==> config.mk <==
export PLATFORM = ihp-sg13g2
export DESIGN_NAME = subsistema_multiplicacion
export DESIGN_NICKNAME = d
export VERILOG_FILES = /design/src/rtl/subsistema_multiplicacion.sv
export SDC_FILE = /design/constraint.sdc
export NUM_CORES = 1
export LEC_CHECK = 0
export ABC_AREA = 1
export BUFFER_PORTS_ARGS = -buffer_cell sg13g2_buf_2
export CORE_ASPECT_RATIO = 1.1
export CORE_MARGIN = 35
export CORE_UTILIZATION = 52
export DETAILED_ROUTE_END_ITERATION = 7
export GPL_TIMING_DRIVEN = 0
export PLACE_DENSITY = 0.79
export SYNTH_ARGS = -nofsm -noshare
export SYNTH_HDL_FRONTEND = slang
export SYNTH_SLANG_ARGS = --single-unit
==> constraint.sdc <==
create_clock -name reloj -period 1.3 [get_ports reloj]
set_input_delay 0.26 -clock reloj [delete_from_list [all_inputs] [get_ports reloj]]
set_output_delay 0.26 -clock reloj [all_outputs]
set_load 0.02 [all_outputs]
==> src/rtl/subsistema_multiplicacion.sv <==
// rtl/subsistema_multiplicacion.sv - sequential shift-and-add multiplier fed by the read subsystem
//
// Optional feature macro: MULT_CON_SIGNO_EN (two's complement operands and product).
// When undefined the block is purely unsigned and carries no sign logic.

module subsistema_multiplicacion #(
    parameter int ANCHO = 4
) (
    input  logic                 reloj,
    input  logic                 reinicio,
    input  logic [ANCHO-1:0]     operandoA,
    input  logic [ANCHO-1:0]     operandoB,
    input  logic                 banderaValida,
    input  logic                 iniciarMultiplicacion,
    output logic [2*ANCHO-1:0]   producto,
    output logic                 banderaListo,
    output logic                 ocupado
);

    localparam int AC = 2 * ANCHO;
    localparam int CW = $clog2(ANCHO) + 1;
    localparam logic [CW-1:0] ULTIMO = CW'(ANCHO - 1);

    typedef enum logic [1:0] {
        ESPERA  = 2'd0,
        CALCULO = 2'd1,
        LISTO   = 2'd2
    } estado_t;

    estado_t          estado;
    estado_t          estadoSig;

    logic [AC-1:0]    multiplicando;
    logic [ANCHO-1:0] multiplicador;
    logic [AC-1:0]    acumulador;
    logic [CW-1:0]    contador;

    logic             arranque;
    logic             ultimoPaso;
    logic [ANCHO-1:0] magA;
    logic [ANCHO-1:0] magB;
    logic [AC-1:0]    sumaPaso;
    logic [AC-1:0]    productoFinal;

`ifdef MULT_CON_SIGNO_EN
    logic             signo;
    logic             signoSig;
`endif

    // A start only counts when the read subsystem vouches for the operands
    assign arranque   = iniciarMultiplicacion && banderaValida;
    assign ultimoPaso = (estado == CALCULO) && (contador == ULTIMO);

    // Operand conditioning at capture: magnitudes in signed mode, pass-through otherwise
    always_comb begin
`ifdef MULT_CON_SIGNO_EN
        magA     = operandoA[ANCHO-1] ? (~operandoA + {{(ANCHO-1){1'b0}}, 1'b1}) : operandoA;
        magB     = operandoB[ANCHO-1] ? (~operandoB + {{(ANCHO-1){1'b0}}, 1'b1}) : operandoB;
        signoSig = operandoA[ANCHO-1] ^ operandoB[ANCHO-1];
`else
        magA = operandoA;
        magB = operandoB;
`endif
    end

    // One partial-product step; the final step's sum feeds the product register directly
    always_comb begin
        sumaPaso = acumulador + (multiplicador[0] ? multiplicando : {AC{1'b0}});
`ifdef MULT_CON_SIGNO_EN
        productoFinal = signo ? (~sumaPaso + {{(AC-1){1'b0}}, 1'b1}) : sumaPaso;
`else
        productoFinal = sumaPaso;
`endif
    end

    // State register
    always_ff @(posedge reloj) begin
        if (!reinicio) begin
            estado <= ESPERA;
        end else begin
            estado <= estadoSig;
        end
    end

    // Next-state logic; LISTO waits for start to drop so a held level cannot retrigger
    always_comb begin
        estadoSig = estado;
        case (estado)
            ESPERA:  if (arranque)               estadoSig = CALCULO;
            CALCULO: if (ultimoPaso)             estadoSig = LISTO;
            LISTO:   if (!iniciarMultiplicacion) estadoSig = ESPERA;
            default:                             estadoSig = ESPERA;
        endcase
    end

    // Output decoding straight from the state register
    always_comb begin
        ocupado      = (estado == CALCULO);
        banderaListo = (estado == LISTO);
    end

    // Datapath: capture on start, shift-and-add while calculating, load product on last step
    always_ff @(posedge reloj) begin
        if (!reinicio) begin
            multiplicando <= '0;
            multiplicador <= '0;
            acumulador    <= '0;
            contador      <= '0;
            producto      <= '0;
`ifdef MULT_CON_SIGNO_EN
            signo         <= 1'b0;
`endif
        end else begin
            case (estado)
                ESPERA: begin
                    if (arranque) begin
                        multiplicando <= {{ANCHO{1'b0}}, magA};
                        multiplicador <= magB;
                        acumulador    <= '0;
                        contador      <= '0;
`ifdef MULT_CON_SIGNO_EN
                        signo         <= signoSig;
`endif
                    end
                end
                CALCULO: begin
                    acumulador    <= sumaPaso;
                    multiplicando <= multiplicando << 1;
                    multiplicador <= multiplicador >> 1;
                    contador      <= contador + {{(CW-1){1'b0}}, 1'b1};
                    if (ultimoPaso) begin
                        producto <= productoFinal;
                    end
                end
                default: ;
            endcase
        end
    end

endmodule

==> metrics.md, run 1 <==
| Metric | Value |
|---|---|
| Row count | 20 |
| Root Buffer | buf_4 |
| Synth unique cells | 18 |
| Seq cells post-synth | 33 |
| CP startpoint | multiplicador[0] |
| Max-cap viol count | 0 |
| Tcrit/Tclk final | 112.5% |
| Worst setup SP type | flop |
| Slew headroom | 91.84% |
| Post-DRT Antenna Nets | 0 |
| Final setup fails | 8 |
| Worst-Skew Late Latency | 0.23 ns |
| RR Endpoint | producto[6] |
| Die footprint | 21500 um^2 |
| Violated checks | negative setup slack |
| VDD IR max | about 0.005 V |
| Crit path time final | between 1 and 1.5 ns |
| Hpwl dp | 4.416 mm |
| Worst R2R Start | multiplicador[0] |
| RSZ-0062 raised after global routing | true |
| PwrDens | 541.5 nW/um^2 |
| CTS max path bufs | 2 |
| FF/Latch Area | 1622 um^2 |
| Mapped Area | 3050 um^2 |
| Horiz. Die Dim | 143.0 um |
| Post-CTS Hold Fix Bufs | 0 |
| Antenna violations before repair | 0 |
| Wirelength per Cell | around 22 um |
| Total power draw | 0.002204 W |
| Pre-CTS setup slack | -0.2011 ns |
| R2r setup slk | -0.16 ns |
| Fin nets | 317 |
| Critical path data required time | 1.40 ns |
| Vias in the first global route | about 1700 |
| Tot GR Track Use | under 10% |
| 1st-pass router iterations | 4 |
| Slew Limit Fails | 0 |
| H-tree levels | 3 |
| Seq/Total Area, Yosys | between 50% and 60% |
| IO Port Bufs | 21 |
| Final WL | 6.702 mm |
| Syn Area/Cell | ~15 um^2 |
| F_max | 684.0 MHz |
| Gr ovfl total | 0 |
| Setup ws final | -0.1620 ns |
| WP data arrival | between 1.5 and 2 ns |
| Area delta synth->final | 33.43% |
| Syn Inst Count | 201 |
| CP endpoint | producto[6] |
| Worst min path class | in2reg |
| Count leader, synth | a21oi_1 |
| YS warnings | 1 |
| Synth cell count leaders | 38 x a21oi_1, 33 x dfrbpq_1, 29 x nand2_1 |
| CP endpoint kind | flop |
| DR DRC count | 0 |
| Initial DRC count | 85 |
| N_taps | 0 |
| Post-synth top area share | a little over half |
| Multi-input logic area | roughly 1400 um^2 |
| Synth area leaders | dfrbpq_1 53%, a21oi_1 11%, nand2_1 6.9%, o21ai_1 5.1%, nand3_1 4.2% |
| Share of layout cells above drive strength 1 | 23.23% |
| First-pass GRT wire length | between 10 and 15 mm |
| Ports | 22 |
| Leak | 113.7 nW |
| Core Area | between 5000 and 6000 um^2 |
| WHS | 0.2144 ns |
| Worst-margin pin slew | 0.2045 ns |
| Largest net degree at the start of global routing | 9 |
| Status | finished, violations left |
| Fill count | 260 |
| Avg Vias per Cell | 5.413 |
| FF-to-FF path depth | 16 |
| Critical path class | reg2reg |
| Die Y | 150.3 um |
| Via count | 1678 |
| Fin. Hold Viols | 0 |
| Final RePlAce weighted congestion | 0.4961 |
| Clock sinks | 33 |
| Ys flop type | dfrbpq_1 |
| Worst Skew | 0.007676 ns |
| CP max FO | 5 |
| CTS tree | done |
| Clock transition at path regs | around 0.040 ns |
| Initial cell density of the core | 55.30% |
| Cell taking the most area after synthesis | dfrbpq_1 |
| Max-fanout violation count | 0 |
| N_diodes | 0 |
| Total CTS buffers | 9 |
-- how the worst min path moves through the flow --
stage	start	to	cells after the start
after floorplan	contador[2]	contador[2]	2
after global placement	contador[2]	contador[2]	2
after detailed placement	multiplicador[3]	multiplicador[3]	2
after CTS	operandoA[0]	multiplicando[0]	3
after global routing	reinicio	producto[2]	3
final	operandoB[3]	multiplicador[3]	3
-- timing repair --
item / in CTS / in global routing
setup buffers: 33 / 13
endpoints found under the setup margin: 18 / 26
resized for setup: 12 / 23
pin swaps: 5 / 11
-- worst max-delay path, stage by stage, from the launching register on --
cell and delay, ns:
dfrbpq_2 0.21, buf_2 0.08, buf_1 0.07, nand3_1 0.06, nor2b_2 0.14, nand2_2 0.08, nand2_2 0.06, nand2_2 0.06
nand2_2 0.04, nand2_2 0.06, nand2_2 0.05, nand2_2 0.05, nand2_2 0.05, xor2_1 0.14, buf_1 0.10, inv_1 0.03
a21oi_1 0.05
-- area by class of cell --
type	count	area share, %
clock buffer	9	3.210
timing repair buffer	61	12.97
sequential	33	39.86
buffer	7	1.694
inverter	14	1.917
tie	33	5.885
clock inverter	7	0.9362
multi-input combinational	146	33.53
-- per-layer routing --
metal / routed length [um] / GRT usage, % / up-vias
Metal1: - / - / 875
Metal5: 0 / 0 / -
Metal3: 2705 / 6.583 / 65
Metal4: 404 / 0.1908 / 0
Metal2: 3592 / 11.13 / 738
-- flip-flops by register name, indices dropped and copies added, names as in the netlist --
name,flops
acumulador,8
contador,3
estado,2
multiplicador,4
multiplicando,8
producto,8
-- metrics by stage --
| step | cell area [um^2] | TNS (ns) | instances | util [%] |
|---|---|---|---|---|
| floorplan | 3282 | 0 | 233 | - |
| global placement | 3473 | -0.4610 | 254 | 62.96 |
| detailed placement | 3545 | -1.467 | 264 | 64.28 |
| CTS | 4004 | -0.03018 | 313 | 72.60 |
| global route | 4070 | -1.519 | 310 | 73.78 |
| finish | 4070 | -0.9165 | 310 | 73.78 |
-- power by group --
group | internal (W) | switching [W]
combinational | 0.0000838 | 0.000137
sequential | 0.00143 | 0.0000221
clock | 0.000269 | 0.000265
total | 0.00178 | 0.000423
-- kinds of logic after synthesis --
family                    count (synthesis)  synth area share, %
and+or+nand+nor                          82                22.43
AOI/OAI and AO/OA                        60                18.14
DFF                                      33                53.01
buffers and inverters                    21                4.283
xor gates and xnor gates                  4                1.904
other                                     1               0.2380
-- placed cells by master, fill, tap and decap left out --
cell type / instances
nand2_2: 16
dfrbpq_1: 30
nor2_1: 10
nand2b_1: 1
nor2b_1: 9
buf_1: 35
buf_2: 30
a21oi_2: 4
xor2_1: 3
dfrbpq_2: 3
nand2_1: 22
inv_2: 1
xnor2_1: 1
buf_8: 3
tiehi: 33
o21ai_1: 17
a21oi_1: 34
nor2b_2: 3
nor3_1: 1
or2_1: 3
a22oi_1: 5
nor2_2: 3
nand3_1: 14
inv_1: 20
buf_4: 9
(Power assumes the default switching activity.)
==> run 2: changes to the inputs <==
--- a/config.mk
+++ b/config.mk
@@ -7,10 +7,10 @@
 export LEC_CHECK = 0
 export ABC_AREA = 1
 export BUFFER_PORTS_ARGS = -buffer_cell sg13g2_buf_2
-export CORE_ASPECT_RATIO = 1.1
 export CORE_MARGIN = 35
 export CORE_UTILIZATION = 52
 export DETAILED_ROUTE_END_ITERATION = 7
+export GPL_ROUTABILITY_DRIVEN = 0
 export GPL_TIMING_DRIVEN = 0
 export PLACE_DENSITY = 0.79
 export SYNTH_ARGS = -nofsm -noshare
==> metrics.md, run 2 (synthesized netlist as in run 1, its figures left out) <==
| Metric | Value |
|---|---|
| Violated checks | negative setup slack |
| CP dominant cell by count | nand2_2 |
| Die footprint | 21490 um^2 |
| Ports | 22 |
| Largest net degree at the start of global routing | 9 |
| Fin nets | 303 |
| CP endpoint kind | flop |
| Clock sinks | 33 |
| N_taps | 0 |
| Critical path data required time | roughly 1.4 ns |
| Commonest cells after routing, fill and taps aside | 33 x a21oi_1, 33 x tiehi, 32 x dfrbpq_1 |
| CTS tree | done |
| Slew Limit Fails | 0 |
| Final setup fails | 5 |
| Leak | 115.5 nW |
| Final WL | ~6 mm |
| FF-to-FF path depth | 13 |
| RSZ-0062 raised after global routing | true |
| Tot GR Track Use | under 10% |
| Final instance area | 3926 um^2 |
| Crit path time final | between 1 and 1.5 ns |
| Die Y | 146.6 um |
| Tcrit/Tclk final | 104.8% |
| Hpwl dp | 4.507 mm |
| Initial cell density of the core | 55.64% |
| Largest registers | acumulador x8, multiplicando x8, producto x8 |
| CP Cell Sequence | nand3_1 -> o21ai_1 -> nand2_2 -> nand2_2 -> nand2_2 -> nand2_2 -> nand2_2 -> nand2_2 -> nand2_2 -> nand2_2 -> xor2_1 -> nand2_1 -> a21oi_2 |
| Fill count | 273 |
| Metal4 wire len | 308 um |
| WP buf/inv | 0 |
| Gr ovfl total | 0 |
| Critical path class | reg2reg |
| Via count | 1553 |
| Worst setup SP type | flop |
| CTS max path bufs | 2 |
| WP data arrival | about 1.5 ns |
| H-tree levels | 3 |
| Max-fanout violation count | 0 |
| CP max FO | 7 |
| CP endpoint | acumulador[6] |
| Status | finished, violations left |
| Horiz. Die Dim | between 100 and 150 um |
| Worst-margin pin slew | approximately 0.2 ns |
| Share of layout cells above drive strength 1 | 19.59% |
| IO Port Bufs | 21 |
| N_diodes | 0 |
| Worst min path class | in2reg |
| Post-DRT Antenna Nets | 0 |
| WHS | 0.2207 ns |
| Worst Skew | between 0.005 and 0.006 ns |
| Core Area | 5481 um^2 |
| Critical path depth | 13 |
| Initial DRC count | 73 |
| Slowest cell on the critical path | dfrbpq_2 |
| Metal3 wire length | 2.555 mm |
| CP startpoint | multiplicador[0] |
| 1st-pass router iterations | 4 |
| Vias in the first global route | 1575 |
| Clock transition at path regs | 0.04 ns |
| Worst R2R Start | multiplicador[0] |
| Avg Vias per Cell | about 5.2 |
| RR Endpoint | acumulador[6] |
| DR DRC count | 0 |
| First-pass GRT wire length | 9.734 mm |
| Fin. Hold Viols | 0 |
| Area delta synth->final | 28.73% |
| F_max | 734.0 MHz |
| Wl on Metal2 | 3.313 mm |
| Antenna violations before repair | 0 |
| R2r setup slk | -0.06 ns |
| PwrDens | 556.8 nW/um^2 |
| Row count | 19 |
| Setup ws final | -0.06247 ns |
| Wirelength per Cell | 20.87 um |
| CP max stage delay | approximately 0.23 ns |
| Slew headroom | 91.83% |
| VDD IR max | approximately 0.0037 V |
| CP top delay family | simple AND/OR/NAND/NOR gates |
| Worst-Skew Late Latency | around 0.23 ns |
| Total CTS buffers | 9 |
| Post-DP Area | 3545 um^2 |
| Max-cap viol count | 0 |
| Root Buffer | buf_4 |
[run 2: cell count changes in the layout (fill, tap and decap cells not counted), sizes merged]
| cell | delta |
|---|---|
| buf | -14 |
[run 2: per-stage QoR]
stage / total power [W] / setup slack [ns] / util, % / setup TNS [ns] / std cells
6_report: 0.002186 / -0.06247 / 71.63 / -0.1993 / 296
5_1_grt: 0.002260 / -0.1801 / 71.63 / -0.8990 / 296
4_1_cts: 0.002184 / -0.006509 / 71.14 / -0.009771 / 298
3_5_place_dp: 0.001639 / -0.1820 / 64.68 / -1.619 / 264
3_3_place_gp: 0.001624 / -0.1497 / 63.36 / -0.6428 / 254
2_1_floorplan: 0.001572 / 0.02275 / - / 0 / 233
[run 2: power by group]
group          switching [W]  total (W)  internal (W)
Sequential         0.0000233    0.00145       0.00143
Clock               0.000259   0.000529      0.000269
Combinational       0.000128   0.000207     0.0000795
Total               0.000411    0.00219       0.00178
[run 2: cell type report]
type / instances / area [um^2] / share of cell area (%)
clock inverters: 7 / 38.10 / 0.9704
plain buffers: 7 / 68.95 / 1.756
flip-flops and latches: 33 / 1618 / 41.22
inverters: 14 / 78.02 / 1.987
repair buffers: 47 / 404.6 / 10.30
clock buffers: 9 / 130.6 / 3.327
tie cells: 33 / 239.5 / 6.100
multi-input cells: 146 / 1348 / 34.33
[run 2: timing repair]
action                                  4_1_cts  5_1_grt
pin swaps                                     4        5
gates resized for setup                      12        9
hold buffers                                  0        0
setup buffers                                18        4
endpoints found under the setup margin       16       21
[run 2: layer usage]
layer	track usage (%)	share of wire (%)	up-vias
Metal3	5.900	41	35
Metal2	10.72	54	665
Metal4	0.1021	5.0	0
Metal1	-	-	853
Metal5	0	0	-
[run 2: worst min path at each step]
stage / cells after the start / slack, ns / start / end
global route: 3 / 0.21 / reinicio / producto[2]
detailed placement: 2 / 0.30 / contador[1] / contador[1]
global placement: 2 / 0.30 / contador[2] / contador[2]
finish: 3 / 0.22 / reinicio / producto[2]
floorplan: 2 / 0.28 / contador[2] / contador[2]
CTS: 3 / 0.21 / reinicio / producto[2]
[run 2: worst min-delay path: stages]
cell	delay, ns
buf_2	0.08
o21ai_1	0.05
a21oi_1	0.03
==> run 3: changes to the inputs <==
--- a/config.mk
+++ b/config.mk
@@ -7,12 +7,13 @@
 export LEC_CHECK = 0
 export ABC_AREA = 1
 export BUFFER_PORTS_ARGS = -buffer_cell sg13g2_buf_2
+export CORE_ASPECT_RATIO = 0.6
 export CORE_MARGIN = 35
-export CORE_UTILIZATION = 52
+export CORE_UTILIZATION = 42
 export DETAILED_ROUTE_END_ITERATION = 7
 export GPL_ROUTABILITY_DRIVEN = 0
 export GPL_TIMING_DRIVEN = 0
-export PLACE_DENSITY = 0.79
+export PLACE_DENSITY = 0.66
 export SYNTH_ARGS = -nofsm -noshare
 export SYNTH_HDL_FRONTEND = slang
 export SYNTH_SLANG_ARGS = --single-unit
==> metrics.md, run 3 (synthesized netlist as in run 1, its figures left out) <==
| Metric | Value |
|---|---|
| Avg Vias per Cell | between 5 and 6 |
| Commonest cells after routing, fill and taps aside | 33 x tiehi, 32 x a21oi_1, 31 x buf_1 |
| H-tree levels | 3 |
| Ports | 22 |
| Metal3 wire length | 2.940 mm |
| Final WL | 6.196 mm |
| Slew headroom | 91.04% |
| Root Buffer | buf_4 |
| VDD IR max | 0.003595 V |
| Worst min path class | in2reg |
| N_diodes | 0 |
| Violated checks | negative setup slack |
| Tot GR Track Use | under 10% |
| CP max FO | 3 |
| Antenna violations before repair | 0 |
| Post-CTS Hold Fix Bufs | 0 |
| Clock sinks | 33 |
| Gr ovfl total | 0 |
| Setup ws final | -0.09074 ns |
| Crit path time final | between 1 and 1.5 ns |
| Horiz. Die Dim | 180.0 um |
| Slew Limit Fails | 0 |
| Vias in the first global route | 1648 |
| Via count | 1509 |
| Fin nets | approximately 300 |
| Hpwl dp | roughly 4.6 mm |
| Largest net degree at the start of global routing | 9 |
| Status | finished, violations left |
| RSZ-0062 raised after global routing | true |
| Max-cap viol count | 0 |
| Wl on Metal2 | 3.195 mm |
| CTS max path bufs | 2 |
| Share of layout cells above drive strength 1 | 21.00% |
| Largest registers | acumulador x8, multiplicando x8, producto x8 |
| Dpl cells | 264 |
| Die Y | around 140 um |
| Post-Layout Cell Count | 300 |
| Total CTS buffers | 9 |
| Wirelength per Cell | 20.65 um |
| Critical path class | reg2reg |
| Metal4 wire len | 60 um |
| Final setup fails | 6 |
| Area delta synth->final | 29.21% |
| DR DRC count | 0 |
| 1st-pass router iterations | 4 |
| Initial cell density of the core | between 40% and 50% |
| Max-fanout violation count | 0 |
| Tcrit/Tclk final | 107.0% |
| Fin. Hold Viols | 0 |
| Post-DP Area | ~3500 um^2 |
| Final instance area | 3941 um^2 |
| Worst-margin pin slew | 0.2246 ns |
| Clock transition at path regs | 0.04 ns |
| Initial DRC count | 66 |
| Post-DRT Antenna Nets | 0 |
| WP data arrival | 1.49 ns |
| First-pass GRT wire length | 9.900 mm |
| Pre-CTS setup slack | -0.2154 ns |
| Die footprint | 24480 um^2 |
| PwrDens | about 550 nW/um^2 |
| Leak | 180.1 nW |
| Worst-Skew Late Latency | 0.23 ns |
| Critical path data required time | 1.40 ns |
| CP endpoint kind | flop |
| CTS tree | done |
| N_taps | 0 |
| Worst setup SP type | flop |
| Worst Skew | 0.004542 ns |
| Core Area | 6648 um^2 |
| F_max | 719.0 MHz |
| Row count | 16 |
| Commonest non-fill, non-tap cell in the layout | tiehi |
| IO Port Bufs | 21 |
run 3: cell count changes in the layout (fill, tap and decap cells not counted), sizes merged:
cell / previous run / this run
buf: 63 / 67
run 3: cell type report:
type	instances	area [um^2]
Buffer	7	54.43
Clock buffer	9	130.6
Clock inverter	7	38.10
Fill cell	401	2707
Inverter	14	78.02
Multi-Input combinational cell	146	1357
Sequential cell	33	1622
Tie cell	33	239.5
Timing Repair Buffer	51	420.9
run 3: critical path, cell delays in order, from the launching register on:
cell and delay, ns:
dfrbpq_1 0.21, nand3_1 0.13, o21ai_1 0.18, nand2_2 0.09, nand2_2 0.05, nand2_2 0.06
nand2_2 0.04, nand2_2 0.06, nand2_2 0.04, nand2_2 0.05, nand2_2 0.05, nand2_2 0.05
nand3_1 0.05, nand3_1 0.12, a21oi_2 0.08
run 3: final timing paths:
kind                            cells after the start               end           from  slack, ns
worst min register to register                      2       contador[2]    contador[2]       0.31
worst max-delay path                               14     acumulador[7]  acumulador[0]      -0.09
worst max register to register                     14     acumulador[7]  acumulador[0]      -0.09
worst min-delay path                                3  multiplicando[0]   operandoA[0]       0.22
run 3: repair_timing:
item / CTS / global route
setup buffers: 27 / 4
pin swaps: 5 / 9
cloned: 0 / 0
endpoints found under the setup margin: 19 / 25
gates resized for setup: 11 / 12
hold endpoints to repair: 0 / 0
run 3: per-stage QoR:
step	hold slack, ns	total power [W]	utilization [%]	TNS [ns]
finish	0.2153	0.002169	59.28	-0.2650
global route	0.2059	0.002252	59.28	-1.203
CTS	0.2040	0.002176	59.17	-0.1107
detailed placement	0.2996	0.001643	53.33	-1.964
global placement	0.2976	0.001630	52.24	-1.147
floorplan	0.2790	0.001572	-	0
run 3: report_power, final:
part	internal [W]	switching, W
Combinational	0.0000691	0.000129
Sequential	0.00143	0.0000229
Clock	0.000269	0.000252
Total	0.00177	0.000403
run 3: layer usage:
layer	up-vias	part of all wire [%]	track usage, %
Metal5	-	0	0
Metal3	12	47	6.564
Metal4	0	0.97	0
Metal2	637	52	8.139
Metal1	860	-	-
